--- config.mk ---
export PLATFORM = asap7
export DESIGN_NAME = spi_slave_tx_sched
export DESIGN_NICKNAME = d
export VERILOG_FILES = /design/src/rtl/spi_slave_tx_sched.sv
export SDC_FILE = /design/constraint.sdc
export NUM_CORES = 1
export LEC_CHECK = 0
export ABC_AREA = 1
export CAP_MARGIN = 30
export CORE_MARGIN = 2.5
export CORE_UTILIZATION = 55
export CORNER = BC
export CTS_CLUSTER_DIAMETER = 40
export DETAILED_ROUTE_END_ITERATION = 8
export DONT_BUFFER_PORTS = 1
export PLACE_DENSITY = 0.76
export SLEW_MARGIN = 20
export SYNTH_ARGS = -nofsm -noshare
export SYNTH_HDL_FRONTEND = slang
export SYNTH_SLANG_ARGS = --single-unit
export TNS_END_PERCENT = 20
--- constraint.sdc ---
# times in ps, capacitances in fF
create_clock -name sclk -period 335 [get_ports sclk]
set_clock_uncertainty 10 [all_clocks]
set_input_delay 67 -clock sclk [delete_from_list [all_inputs] [get_ports sclk]]
set_output_delay 67 -clock sclk [all_outputs]
set_load 3 [all_outputs]
--- src/rtl/spi_slave_tx_sched.sv ---
// Transmit scheduler for spi_slave_tx: arbitrates register readback words against FIFO read bursts.
// Define SPI_TX_SCHED_RR_EN for round-robin arbitration in IDLE; fixed reg-first priority otherwise.
module spi_slave_tx_sched #(
    parameter int DATA_WIDTH = 32,
    parameter int CNT_WIDTH  = 16
) (
    input  logic                  sclk,
    input  logic                  rstn,
    input  logic                  reg_req,
    input  logic [DATA_WIDTH-1:0] reg_data,
    input  logic [7:0]            reg_len,
    output logic                  reg_gnt,
    input  logic                  rd_start,
    input  logic [CNT_WIDTH-1:0]  rd_words,
    input  logic [DATA_WIDTH-1:0] fifo_data,
    input  logic                  fifo_valid,
    output logic                  fifo_ready,
    output logic [DATA_WIDTH-1:0] tx_data,
    output logic                  tx_data_valid,
    output logic [7:0]            tx_counter_in,
    output logic                  tx_counter_in_upd,
    input  logic                  tx_done,
    output logic                  busy,
    output logic                  underrun
);

    typedef enum logic [1:0] {IDLE, REG, BURST} state_e;

    localparam logic [7:0] MAX_LEN = 8'(DATA_WIDTH - 1);

    state_e               state_q, state_d;
    logic [CNT_WIDTH-1:0] cnt_q, cnt_d;
    logic                 rd_pend_q, rd_pend_d;
    logic                 underrun_q, underrun_d;
    logic                 burst_cand, pick_reg;
`ifdef SPI_TX_SCHED_RR_EN
    logic                 last_reg_q, last_reg_d;
`endif

    assign burst_cand = rd_pend_q & fifo_valid;

`ifdef SPI_TX_SCHED_RR_EN
    assign pick_reg = reg_req & (~burst_cand | ~last_reg_q);
`else
    assign pick_reg = reg_req;
`endif

    // NOTE: every variable gets a default before the case so no path leaves one unassigned (no latches).
    always_comb begin
        state_d       = state_q;
        cnt_d         = cnt_q;
        rd_pend_d     = rd_pend_q;
        underrun_d    = underrun_q;
        reg_gnt       = 1'b0;
        fifo_ready    = 1'b0;
        tx_data       = '0;
        tx_data_valid = 1'b0;
        tx_counter_in = '0;
`ifdef SPI_TX_SCHED_RR_EN
        last_reg_d    = last_reg_q;
`endif
        // Loads are combinational, so they are gated by reset to keep all outputs at 0 while it is held.
        if (rstn) begin
            unique case (state_q)
                IDLE: begin
                    if (rd_start && !rd_pend_q && rd_words != '0) begin
                        rd_pend_d = 1'b1;
                        cnt_d     = rd_words;
                    end
                    if (pick_reg) begin
                        tx_data_valid = 1'b1;
                        tx_data       = reg_data;
                        tx_counter_in = (reg_len > MAX_LEN) ? MAX_LEN : reg_len;
                        reg_gnt       = 1'b1;
                        state_d       = REG;
`ifdef SPI_TX_SCHED_RR_EN
                        last_reg_d    = 1'b1;
`endif
                    end else if (burst_cand) begin
                        tx_data_valid = 1'b1;
                        tx_data       = fifo_data;
                        tx_counter_in = MAX_LEN;
                        fifo_ready    = 1'b1;
                        cnt_d         = cnt_q - 1'b1;
                        rd_pend_d     = 1'b0;
                        state_d       = BURST;
`ifdef SPI_TX_SCHED_RR_EN
                        last_reg_d    = 1'b0;
`endif
                    end
                end
                REG: begin
                    if (tx_done) state_d = IDLE;
                end
                BURST: begin
                    if (tx_done) begin
                        if (cnt_q == '0) begin
                            state_d = IDLE;
                        end else begin
                            // The next word loads in the done cycle so the bit stream has no gap.
                            tx_data_valid = 1'b1;
                            tx_counter_in = MAX_LEN;
                            cnt_d         = cnt_q - 1'b1;
                            if (fifo_valid) begin
                                tx_data    = fifo_data;
                                fifo_ready = 1'b1;
                            end else begin
                                underrun_d = 1'b1;
                            end
                        end
                    end
                end
                default: state_d = IDLE;
            endcase
        end
    end

    assign tx_counter_in_upd = tx_data_valid;
    assign busy              = (state_q != IDLE) | rd_pend_q;
    assign underrun          = underrun_q;

    // NOTE: sequential state uses non-blocking assignments so all flops update together on the edge.
    always_ff @(posedge sclk or negedge rstn) begin
        if (!rstn) begin
            state_q    <= IDLE;
            cnt_q      <= '0;
            rd_pend_q  <= 1'b0;
            underrun_q <= 1'b0;
`ifdef SPI_TX_SCHED_RR_EN
            last_reg_q <= 1'b0;
`endif
        end else begin
            state_q    <= state_d;
            cnt_q      <= cnt_d;
            rd_pend_q  <= rd_pend_d;
            underrun_q <= underrun_d;
`ifdef SPI_TX_SCHED_RR_EN
            last_reg_q <= last_reg_d;
`endif
        end
    end

endmodule

Word-level counts from Yosys, hierarchy flattened
Index checks and enable logic that the tools add are counted.
{"block": "word_totals", "out_inout_bits": 46, "ff_bits": 20, "word_cells": 73, "inputBits": 94}
{"block": "op_classes", "addsub": 1, "n_reduce_logical": 12, "n_mux": 44, "order_cmp": 1, "n_bitwise": 4, "eq_ne": 7}
{"cell": "$mux W32", "count": 6}
{"cell": "$mux W16", "count": 5}
{"cell": "$pmux W32 S2", "count": 1}
{"cell": "$pmux W16 S2", "count": 1}
{"cell": "$mux W8", "count": 3}
{"cell": "$logic_not A16 Y1", "count": 1}
{"cell": "$mux W1", "count": 16}
{"cell": "$pmux W8 S2", "count": 1}
{"cell": "$reduce_bool A16 Y1", "count": 1}
{"cell": "$sub A16 B1 Y16 const B", "count": 1}
{"cell": "$mux W5", "count": 3}
{"cell": "$mux W2", "count": 5}
{"cell": "$reduce_and A5 Y1", "count": 2}
{"cell": "$gt A8 B5 Y1 const B", "count": 1}
{"cell": "$ne A2 B2 Y1 const B", "count": 4}
{"cell": "$pmux W2 S3", "count": 1}
{"cell": "$pmux W1 S2", "count": 2}
{"cell": "$reduce_and A4 Y1", "count": 1}
{"cell": "$reduce_bool A2 Y1", "count": 2}
{"cell": "$ne A3 B3 Y1 const B", "count": 1}
{"cell": "$eq A2 B1 Y1 const B", "count": 1}
{"cell": "$eq A2 B2 Y1 const B", "count": 1}
{"cell": "$logic_and A1 B1 Y1", "count": 2}
{"cell": "$logic_not A2 Y1", "count": 1}
{"cell": "5 further kinds", "count": 6}

Longest topological paths before layout
Gate-level depths: netlist of run 1.
{"block": "logic_depth", "word_depth": 7, "mapped_depth": 10, "depth_no_buf": 8}

Worst setup path before layout of run 1
Ideal clock, no wire load.
{"block": "synth_path", "path_type": "reg2out", "from": "reg cnt_q[5]", "to": "out tx_data_valid", "n_path_buf": 2, "path_stages_with_launch": 11, "setup_slack_ps": 36.1, "required_ps": 258.0, "arrival_time_ps": 221.9, "cell_sequence": "DFFASRHQNx1 > NAND2x1 > NOR2x1 > NAND2x2 > OAI21x1 > NOR2x1 > INVx1 > AO21x1 > BUFx2 > INVx1 > BUFx2"}
{"block": "synth_via", "elab_chain_cells": 5}
{"element": "start, declared", "line_no": "32", "text": "logic [CNT_WIDTH-1:0] cnt_q, cnt_d;"}
{"element": "start signal, assigned", "line_no": "134", "text": "cnt_q <= cnt_d;"}
{"element": "$logic_not A16 Y1", "line_no": "97", "text": "if (cnt_q == '0) begin"}
{"element": "$mux W1", "line_no": "97"}
{"element": "$mux W1", "line_no": "96", "text": "if (tx_done) begin"}
{"element": "$pmux W1 S2", "line_no": "64", "text": "unique case (state_q)"}
{"element": "$mux W1", "line_no": "63", "text": "if (rstn) begin"}
{"element": "end, declared", "line_no": "19", "text": "output logic tx_data_valid,"}
Every way passes these cells.

Worst setup path after layout of run 1
{"block": "layout_path", "from": "reg cnt_q[1]", "to": "out tx_data[25]"}
{"block": "layout_via", "elab_chain_cells": 5}
{"element": "$logic_not A16 Y1", "line_no": "97"}
{"element": "$mux W32", "line_no": "97"}
{"element": "$mux W32", "line_no": "96"}
{"element": "$pmux W32 S2", "line_no": "64"}
{"element": "$mux W32", "line_no": "63"}
{"element": "end, declared", "line_no": "18", "text": "output logic [DATA_WIDTH-1:0] tx_data,"}
Every way passes these cells.

==> reports/results.ini, run 1 <==
[setup_path]
worstPathArrival_ps = 247
critical_path_required_ps = 258
crit_path_end_kind = output port
critPathKind = flop to output port
start_kind = flop
rr_worst_depth = 8
path_max_fanout = 33

[clock_tree]
cts-htree-levels = 1
cts_tree = built
clock-sinks = 20
clkTransAtPathRegs_ps = 27
ctsRootBufferMaster = BUFx2
numCtsBuffers = 3
clk_latency_ps = 36
cts_buffer_depth = 2

[power_and_ir_drop]
p_seq_share_pct = 21.9
clkPwrFrac_pct = 6.3
power.density_nw_per_um2 = 20140
internal-power_uw = 395.2
p_leak_uw = 0.02474
switching_share_pct = 54.59
vdd_drop_max_uv = 4574
switchingPower_uw = 475.1
pwr-share-comb_pct = 71.9

[finish]
fill_cells = 401
finalNonFillerCells = 469
area_growth_pct = 8.572
final_net_count = 504
drive_above_1_share_pct = 10.76
multi_input_area_um2 = 28.69
insertedDiodeCount = 0
regArea_um2 = 7.582

[sta]
whs_ps = 10.58
clock.fmax_mhz = 3083
hold_violations = 0
slew_violations = 0
period_share_pct = 96.83
finalSetupViolCount = 0
tns_ps = 0
period_needed_ps = 324.4
fin_ws_ps = 10.63
rsz0062_at_grt = no
max_slew_margin_pct = 78.31
tightest_slew_ps = 69.41

[synth]
synth_most_common_cell = NAND2x1
synth_seq_area_share_pct = 19.05
synth_common_cells = NAND2x1 (137), NOR2x1 (48), AO21x1 (44)
yosys_most_used_dff = DFFASRHQNx1
synthArstFlopShare_pct = 100.0
synth.area.top_cells = NAND2x1 (30%), DFFASRHQNx1 (19%), NOR2x1 (11%)
syn-cell-area_um2 = 39.80
synth_area_per_cell_um2 = 0.1034
ys_seq_elements = 20
syn_inst = 385
ys_types = 27
synth_top_cell_by_area = NAND2x1
synth.top_cell.area_share_pct = 30.11
yosysWarnings = 1

[floorplanning]
top_level_ports = 140
start_util_pct = 58.33
coreArea_um2 = 68.23
die_area_um2 = 182.4
dieHeight_um = 13.51
num_rows = 30
die_w_um = 13.51

[place]
dpl.cell_count = 450
pre_cts_slack_ps = 35.44
place_congestion = 0.5489
dp_hpwl_um = 893.6
port_buffers = 0

[grt]
grt_first_pass_wirelength_mm = 1.529
grt_pass1_vias = 2879
grt_usage_pct = 6.556
grt_max_degree = 34
grt-ovfl-total = 0

[route]
drt_iter0_drc = 60
num_vias = 3134
firstDrtPassIters = 4
routed_wl_mm = 1.056
antenna_left = 0
post_drt_wl_per_cell_um = 2.252
remaining_drc_errors = 0
viasPerCell = 6.682

[run_status]
status = complete, no violations

[worst_hold_path]
min_path_type = input port to asynchronous set/reset pin

[flow_run]
max-cap-violations = 0

## metrics by stage
stage / instance area [µm²] / util (%) / power, µW
2_1_floorplan: 40.72 / - / 733.4
3_3_place_gp: 41.41 / 60.68 / 763.9
3_5_place_dp: 41.41 / 60.68 / 772.0
4_1_cts: 42.09 / 61.69 / 835.9
5_1_grt: 43.22 / 63.33 / 910.3
6_report: 43.22 / 63.33 / 870.4
## worst paths after layout
kind	from	endpoint	slack, ps
min in group sclk	rd_words[0]	cnt_q[0]$_DFFE_PN0P_	21
max in group asynchronous	rstn	cnt_q[13]$_DFFE_PN0P_	276
min reg2reg	state_q[0]$_DFFE_PN0P_	state_q[0]$_DFFE_PN0P_	39
max reg2reg	state_q[0]$_DFFE_PN0P_	cnt_q[7]$_DFFE_PN0P_	66
max	cnt_q[1]$_DFFE_PN0P_	tx_data[25]	11
min	rstn	cnt_q[7]$_DFFE_PN0P_	11
## timing repair
item / 4_1_cts / 5_1_grt
hold buffers: 1 / 1
cloned: 0 / 0
gates resized for setup: 2 / 3
setup buffers: 2 / 11
pin swaps: 0 / 5
endpoints found under the setup margin: 34 / 39
endpoints found under the hold margin: 17 / 3
## logic make-up (layout without fill, tap and decap cells)
kind of cell	after synthesis	count (layout)	share of synthesized area (%)
AO/OA/AOI/OAI	94	94	24.76
XOR/XNOR	1	1	0.4029
buffers and inverters	60	63	8.791
flip-flops	20	20	19.05
other	2	23	0.2198
AND/OR/NAND/NOR	208	208	46.78
## power groups by stage
stage / clock network [µW] / registers (µW) / logic (µW)
4_1_cts: 56.1 / 193 / 587
3_3_place_gp: 0 / 199 / 565
2_1_floorplan: 0 / 194 / 540
3_5_place_dp: 0 / 200 / 572
5_1_grt: 59.4 / 194 / 657
6_report: 54.7 / 190 / 626
## final cells by class
| class | instances | area share (%) |
|---|---|---|
| clock buffers | 4 | 0.9109 |
| multi-input cells | 303 | 66.40 |
| tie cells | 23 | 2.328 |
| flip-flops and latches | 20 | 17.54 |
| well taps | 60 | 4.049 |
| inverters | 37 | 3.846 |
| repair buffers | 22 | 4.926 |
## critical path, stage by stage, from the launching register on
cell	delay, ps
DFFASRHQNx1	52
NAND2x2	18
NOR2x2	17
NAND2x2	16
OAI21x1	11
NOR2x1	15
NAND2x1	10
BUFx6f	19
AO21x1	24
NAND2x1	15
## cells in the final DEF, fill, tap and decap left out, drive strengths merged
cell / n
AND2: 6
AND3: 7
AND4: 1
AO21: 44
AO22: 1
AOI21: 14
AOI211: 1
BUF: 26
DFFASRHQN: 20
INV: 37
NAND2: 139
NAND3: 2
NOR2: 50
OA21: 3
OAI21: 26
OAI22: 5
OR3: 2
OR4: 1
TIEHI: 20
TIELO: 3
XOR2: 1
## sequential cells by signal, indices dropped and copies added, names as in the netlist
| signal | count |
|---|---|
| cnt_q | 16 |
| state_q | 2 |
| rd_pend_q | 1 |
| underrun | 1 |
## per-layer routing
layer	wire [µm]	GRT usage, %	vias up
M5	140	4.969	0
M1	-	-	1233
M7	0	0	-
M4	184	4.221	79
M6	0	0	0
M2	328	12.94	1555
M3	401	10.63	267
No activity file was read; power rests on OpenSTA's default activity.
==> inputs of run 2 (changes only) <==
Settings changed: CORE_ASPECT_RATIO set to 0.7, REMOVE_ABC_BUFFERS set to 1.
==> reports/results.ini, run 2 (synthesis results as in run 1) <==
[setup_path]
r2r_end = cnt_q[0]$_DFFE_PN0P_
crit_path_end = tx_data[28]
r2r_start = state_q[0]$_DFFE_PN0P_
crit_path_end_kind = output port
reg2reg_slack_ps = 57  ; -10 ps
path_max_fanout = 33  ; unchanged
rr_worst_depth = 8  ; unchanged
critical_path_required_ps = 258  ; about the same
critPathKind = flop to output port
start_kind = flop
worstPathArrival_ps = 250  ; +2 ps
crit_path_start = cnt_q[6]$_DFFE_PN0P_

[route]
viasPerCell = 6.978  ; +4.4%
antenna_left = 0  ; unchanged
num_vias = 3217  ; +2.6%
firstDrtPassIters = 3  ; -1
post_drt_wl_per_cell_um = 2.434  ; +8.1%
routed_wl_mm = 1.122  ; +6.3%
drt_iter0_drc = 58  ; -3.3%
remaining_drc_errors = 0  ; unchanged

[clock_tree]
ctsRootBufferMaster = BUFx2
cts-htree-levels = 1  ; unchanged
clock-sinks = 20  ; unchanged
cts_buffer_depth = 2  ; unchanged
numCtsBuffers = 3  ; unchanged
clkTransAtPathRegs_ps = 26  ; about the same
clk_latency_ps = 35  ; about the same
cts_tree = built

[sta]
fin_ws_ps = 8.183  ; -2.446 ps
period_needed_ps = 326.8  ; +2.446 ps
hold_violations = 0  ; unchanged
clock.fmax_mhz = 3060  ; -0.75%
period_share_pct = 97.56  ; +0.73 points
max_slew_margin_pct = 69.83  ; -8.5 points
finalSetupViolCount = 0  ; unchanged
tightest_slew_ps = 96.55  ; +27.15 ps
slew_violations = 0  ; unchanged

[finish]
fin_util_pct = 63.04  ; -0.30 points
finalInstanceArea_um2 = 42.97  ; -0.57%
top_register = cnt_q
final_common_cell = NAND2x1
drive_above_1_share_pct = 11.19  ; +0.43 points
final_net_count = 506  ; +0.40%
final_cell_mix = NAND2x1 (136), NOR2x1 (48), AO21x1 (44)
area_growth_pct = 7.950
largest_register_ffs = 16  ; unchanged
reg.largest.list = cnt_q (16), state_q (2)
insertedDiodeCount = 0  ; unchanged

[worst_hold_path]
min_path_type = input port to asynchronous set/reset pin

[place]
pre_cts_slack_ps = 34.11  ; -1.334 ps
postPlaceCellArea_um2 = 40.91  ; -1.2%
place_congestion = 0.5431  ; -1.1%
dp_hpwl_um = 927.8  ; +3.8%
port_buffers = 0  ; unchanged

[flow_run]
max-cap-violations = 0  ; unchanged

[grt]
grt_usage_pct = 6.711  ; +0.16 points
grt_max_degree = 34  ; unchanged
grt_first_pass_wirelength_mm = 1.580  ; +3.3%
grt_pass1_vias = 2991  ; +3.9%
grt-ovfl-total = 0  ; unchanged

[power_and_ir_drop]
power.density_nw_per_um2 = 20590  ; +2.2%
p_leak_uw = 0.02471  ; -0.12%
vdd_drop_max_uv = 5706  ; +25%

[floorplanning]
num_rows = 25  ; -17%
die_area_um2 = 183.8  ; +0.73%
top_level_ports = 140  ; unchanged
coreArea_um2 = 68.16  ; -0.11%
dieHeight_um = 12.12  ; -10%
die_w_um = 15.17  ; +12%
start_util_pct = 58.39  ; +0.062 points

[run_status]
status = complete, no violations

-- run 2: changes by cell type in the layout (fill, tap and decap cells not counted), sizes merged --
cell  change
BUF       +2
-- run 2: repair_timing --
item                       CTS  global route
resized for setup            2             3
pin swaps                    0             5
gates cloned                 0             0
setup buffers                1            14
hold endpoints to repair     1             8
hold buffers                 1             2
setup endpoints to repair   34            39
-- run 2: layer usage --
metal,wire (µm),share of wire [%],GRT usage (%),vias to the layer above
M4,181,16,4.421,95
M7,0,0,0,-
M6,0,0,0,0
M2,335,30,12.40,1599
M1,-,-,-,1237
M3,452,40,11.39,286
M5,152,14,5.232,0
-- run 2: cell type report --
| class | count | area (µm²) |
|---|---|---|
| Tap cell | 50 | 1.458 |
| Fill cell | 391 | 25.19 |
| Timing Repair Buffer | 24 | 2.172 |
| Sequential cell | 20 | 7.582 |
| Multi-Input combinational cell | 303 | 28.69 |
| Clock buffer | 4 | 0.3937 |
| Inverter | 37 | 1.662 |
| Tie cell | 23 | 1.006 |
-- run 2: worst min path at each step --
| stage | start | end | slack (ps) | depth (start not counted) |
|---|---|---|---|---|
| floorplan | state_q[0]$_DFFE_PN0P_ | state_q[0]$_DFFE_PN0P_ | 36 | 1 |
| global placement | state_q[0]$_DFFE_PN0P_ | state_q[0]$_DFFE_PN0P_ | 37 | 1 |
| detailed placement | state_q[1]$_DFFE_PN0P_ | state_q[1]$_DFFE_PN0P_ | 39 | 1 |
| CTS | rstn | cnt_q[6]$_DFFE_PN0P_ | 0.05 | 0 |
| global route | rstn | cnt_q[3]$_DFFE_PN0P_ | 9 | 1 |
| finish | rstn | cnt_q[3]$_DFFE_PN0P_ | 11 | 1 |
-- run 2: metrics by stage --
stage / hold WS, ps / setup TNS [ps] / power [µW] / cells
after floorplan: 35.82 / 0 / 719.0 / 383
after global placement: 37.27 / 0 / 761.7 / 439
after detailed placement: 38.71 / 0 / 770.6 / 439
after CTS: 0.04759 / 0 / 828.0 / 445
after global routing: 8.545 / -10.95 / 918.8 / 461
final: 10.64 / 0 / 884.7 / 461
-- run 2: power by group --
part | leakage (µW) | total (µW) | switching [µW] | internal, µW
clock network | 0.000283 | 54.1 | 28.5 | 25.6
registers | 0.00223 | 192 | 48.7 | 143
logic | 0.0222 | 639 | 406 | 233
-- run 2: worst max-delay path: stages, from the launching register on --
cell,delay (ps)
DFFASRHQNx1,53
NAND2x1,18
NOR2x1,17
NAND2x2,18
OAI21x1,11
NOR2x1,15
NAND2x1,10
BUFx6f,19
AO21x1,24
NAND2x1,15
==> inputs of run 3 (changes only) <==
Settings changed: CORE_UTILIZATION 55 to 50, PLACE_DENSITY 0.76 to 0.71.
==> reports/results.ini, run 3 (synthesis results as in run 1) <==
[place]
pre_cts_slack_ps = 35.38  ; +1.273 ps
dp_hpwl_um = 937.3  ; +1.0%
port_buffers = 0  ; unchanged
place_congestion = 0.5538  ; +2.0%
postPlaceCellArea_um2 = 41.12  ; +0.50%

[finish]
final_net_count = 507  ; +0.20%
reg.largest.list = cnt_q (16), state_q (2)
drive_above_1_share_pct = 11.41  ; +0.22 points
final_cell_mix = NAND2x1 (136), NOR2x1 (48), AO21x1 (44)
finalInstanceArea_um2 = 43.10  ; +0.31%
largest_register_ffs = 16  ; unchanged
top_register = cnt_q
insertedDiodeCount = 0  ; unchanged
final_common_cell = NAND2x1
area_growth_pct = 8.280

[route]
viasPerCell = 6.974  ; about the same
drt_iter0_drc = 85  ; +47%
num_vias = 3236  ; +0.59%
routed_wl_mm = 1.130  ; +0.71%
post_drt_wl_per_cell_um = 2.435  ; about the same
remaining_drc_errors = 0  ; unchanged
firstDrtPassIters = 4  ; +1
antenna_left = 0  ; unchanged

[sta]
clock.fmax_mhz = 3107  ; +1.5%
period_share_pct = 96.09  ; -1.5 points
slew_violations = 0  ; unchanged
hold_violations = 0  ; unchanged
period_needed_ps = 321.9  ; -4.917 ps
fin_ws_ps = 13.10  ; +4.917 ps
finalSetupViolCount = 0  ; unchanged
tightest_slew_ps = 91.20  ; -5.350 ps
tns_ps = 0  ; unchanged
rsz0062_at_grt = no
max_slew_margin_pct = 71.50  ; +1.7 points

[power_and_ir_drop]
vdd_drop_max_uv = 5354  ; -6.2%
power_uw = 888.0  ; +0.38%
power.density_nw_per_um2 = 20600  ; about the same
p_leak_uw = 0.02480  ; +0.37%

[setup_path]
crit_path_end_kind = output port
critPathKind = flop to output port
crit_path_start = cnt_q[8]$_DFFE_PN0P_
slowest_delay_ps = 53  ; about the same
start_kind = flop
path_max_fanout = 33  ; unchanged
cp_num_cells = 9  ; unchanged
r2r_end = cnt_q[8]$_DFFE_PN0P_
cpMaxStageDelayCell = DFFASRHQNx1
crit_buf_inv = 1  ; unchanged
r2r_start = cnt_q[6]$_DFFE_PN0P_
crit_path_end = tx_data[28]
critical_path_required_ps = 258  ; about the same
crit_path_cell_trace = NAND2x1, NOR2x1, NAND2x1, OAI21x1, NOR2x1, NAND2x1, BUFx6f, AO21x1, NAND2x1
cp_top_family = simple AND/OR/NAND/NOR gates
rr_worst_depth = 10  ; +2
reg2reg_slack_ps = 79  ; +23 ps
crit_top_cell = NAND2x1
worstPathArrival_ps = 245  ; -5 ps

[floorplanning]
start_util_pct = 53.57  ; -4.8 points
coreArea_um2 = 74.30  ; +9.0%
die_area_um2 = 195.3  ; +6.2%
die_w_um = 15.66  ; +3.3%
num_rows = 26  ; +4.0%
dieHeight_um = 12.47  ; +2.9%
top_level_ports = 140  ; unchanged

[clock_tree]
clk_latency_ps = 37  ; +2 ps
clkTransAtPathRegs_ps = 31  ; +5 ps
cts-htree-levels = 1  ; unchanged
cts_tree = built
clock-sinks = 20  ; unchanged
numCtsBuffers = 3  ; unchanged
cts_buffer_depth = 2  ; unchanged
ctsRootBufferMaster = BUFx2

[grt]
grt_pass1_vias = 2945  ; -1.5%
grt-ovfl-total = 0  ; unchanged
grt_max_degree = 34  ; unchanged
grt_first_pass_wirelength_mm = 1.627  ; +3.0%
grt_usage_pct = 6.647  ; -0.065 points

[run_status]
status = complete, no violations

[worst_hold_path]
min_path_type = input port to flop

[flow_run]
max-cap-violations = 0  ; unchanged

==> run 3: cell count changes in the layout (fill, tap and decap cells not counted), sizes merged <==
cell	previous run	this run
INV	37	38
==> run 3: how the worst min path moves through the flow <==
| stage | slack, ps | start | depth (start not counted) | endpoint |
|---|---|---|---|---|
| 2_1_floorplan | 36 | state_q[0]$_DFFE_PN0P_ | 1 | state_q[0]$_DFFE_PN0P_ |
| 3_3_place_gp | 38 | state_q[0]$_DFFE_PN0P_ | 1 | state_q[0]$_DFFE_PN0P_ |
| 3_5_place_dp | 39 | state_q[1]$_DFFE_PN0P_ | 1 | state_q[1]$_DFFE_PN0P_ |
| 4_1_cts | 19 | rd_words[0] | 2 | cnt_q[0]$_DFFE_PN0P_ |
| 5_1_grt | 16 | rd_words[0] | 2 | cnt_q[0]$_DFFE_PN0P_ |
| 6_report | 19 | rd_words[2] | 2 | cnt_q[2]$_DFFE_PN0P_ |
==> run 3: worst register-to-register path: stages, from the launching register on <==
cell and delay [ps]:
DFFASRHQNx1 53, NAND2x1 19, NOR2x1 17, NAND2x2 15, BUFx3 19, NOR2x1 13
AOI21x1 15, OAI21x1 11, BUFx3 41, NAND2x1 31, OAI21x1 11
==> run 3: power by group <==
group | switching, µW | internal (µW)
clock network | 31.4 | 14.0
registers | 43.1 | 143
logic | 413 | 243
==> run 3: cell type report <==
class | instances | area (µm²)
Fill cell | 432 | 31.20
Multi-Input combinational cell | 303 | 28.69
Sequential cell | 20 | 7.582
Timing Repair Buffer | 25 | 2.347
Inverter | 37 | 1.662
Tap cell | 52 | 1.516
Tie cell | 23 | 1.006
Clock buffer | 3 | 0.2187
Clock inverter | 1 | 0.07290
==> run 3: routing by layer <==
metal	wire length, µm	global-route usage [%]
M2	349	12.29
M3	440	11.03
M4	170	4.458
M5	165	5.401
M6	0	0
M7	3	0
==> run 3: timing repair <==
action,4_1_cts,5_1_grt
pin swaps,1,6
resized for setup,3,2
hold buffers,1,0
gates cloned,0,0
setup buffers,4,13
endpoints found under the setup margin,34,39
hold endpoints to repair,20,0
==> run 3: per-stage QoR <==
stage                     hold WS, ps  util (%)  std cells
after CTS                       19.25     56.36        451
after floorplan                 35.82         -        383
final                           18.52     58.01        464
after global routing            15.99     58.01        464
after global placement          37.92     55.34        442
after detailed placement        38.85     55.34        442
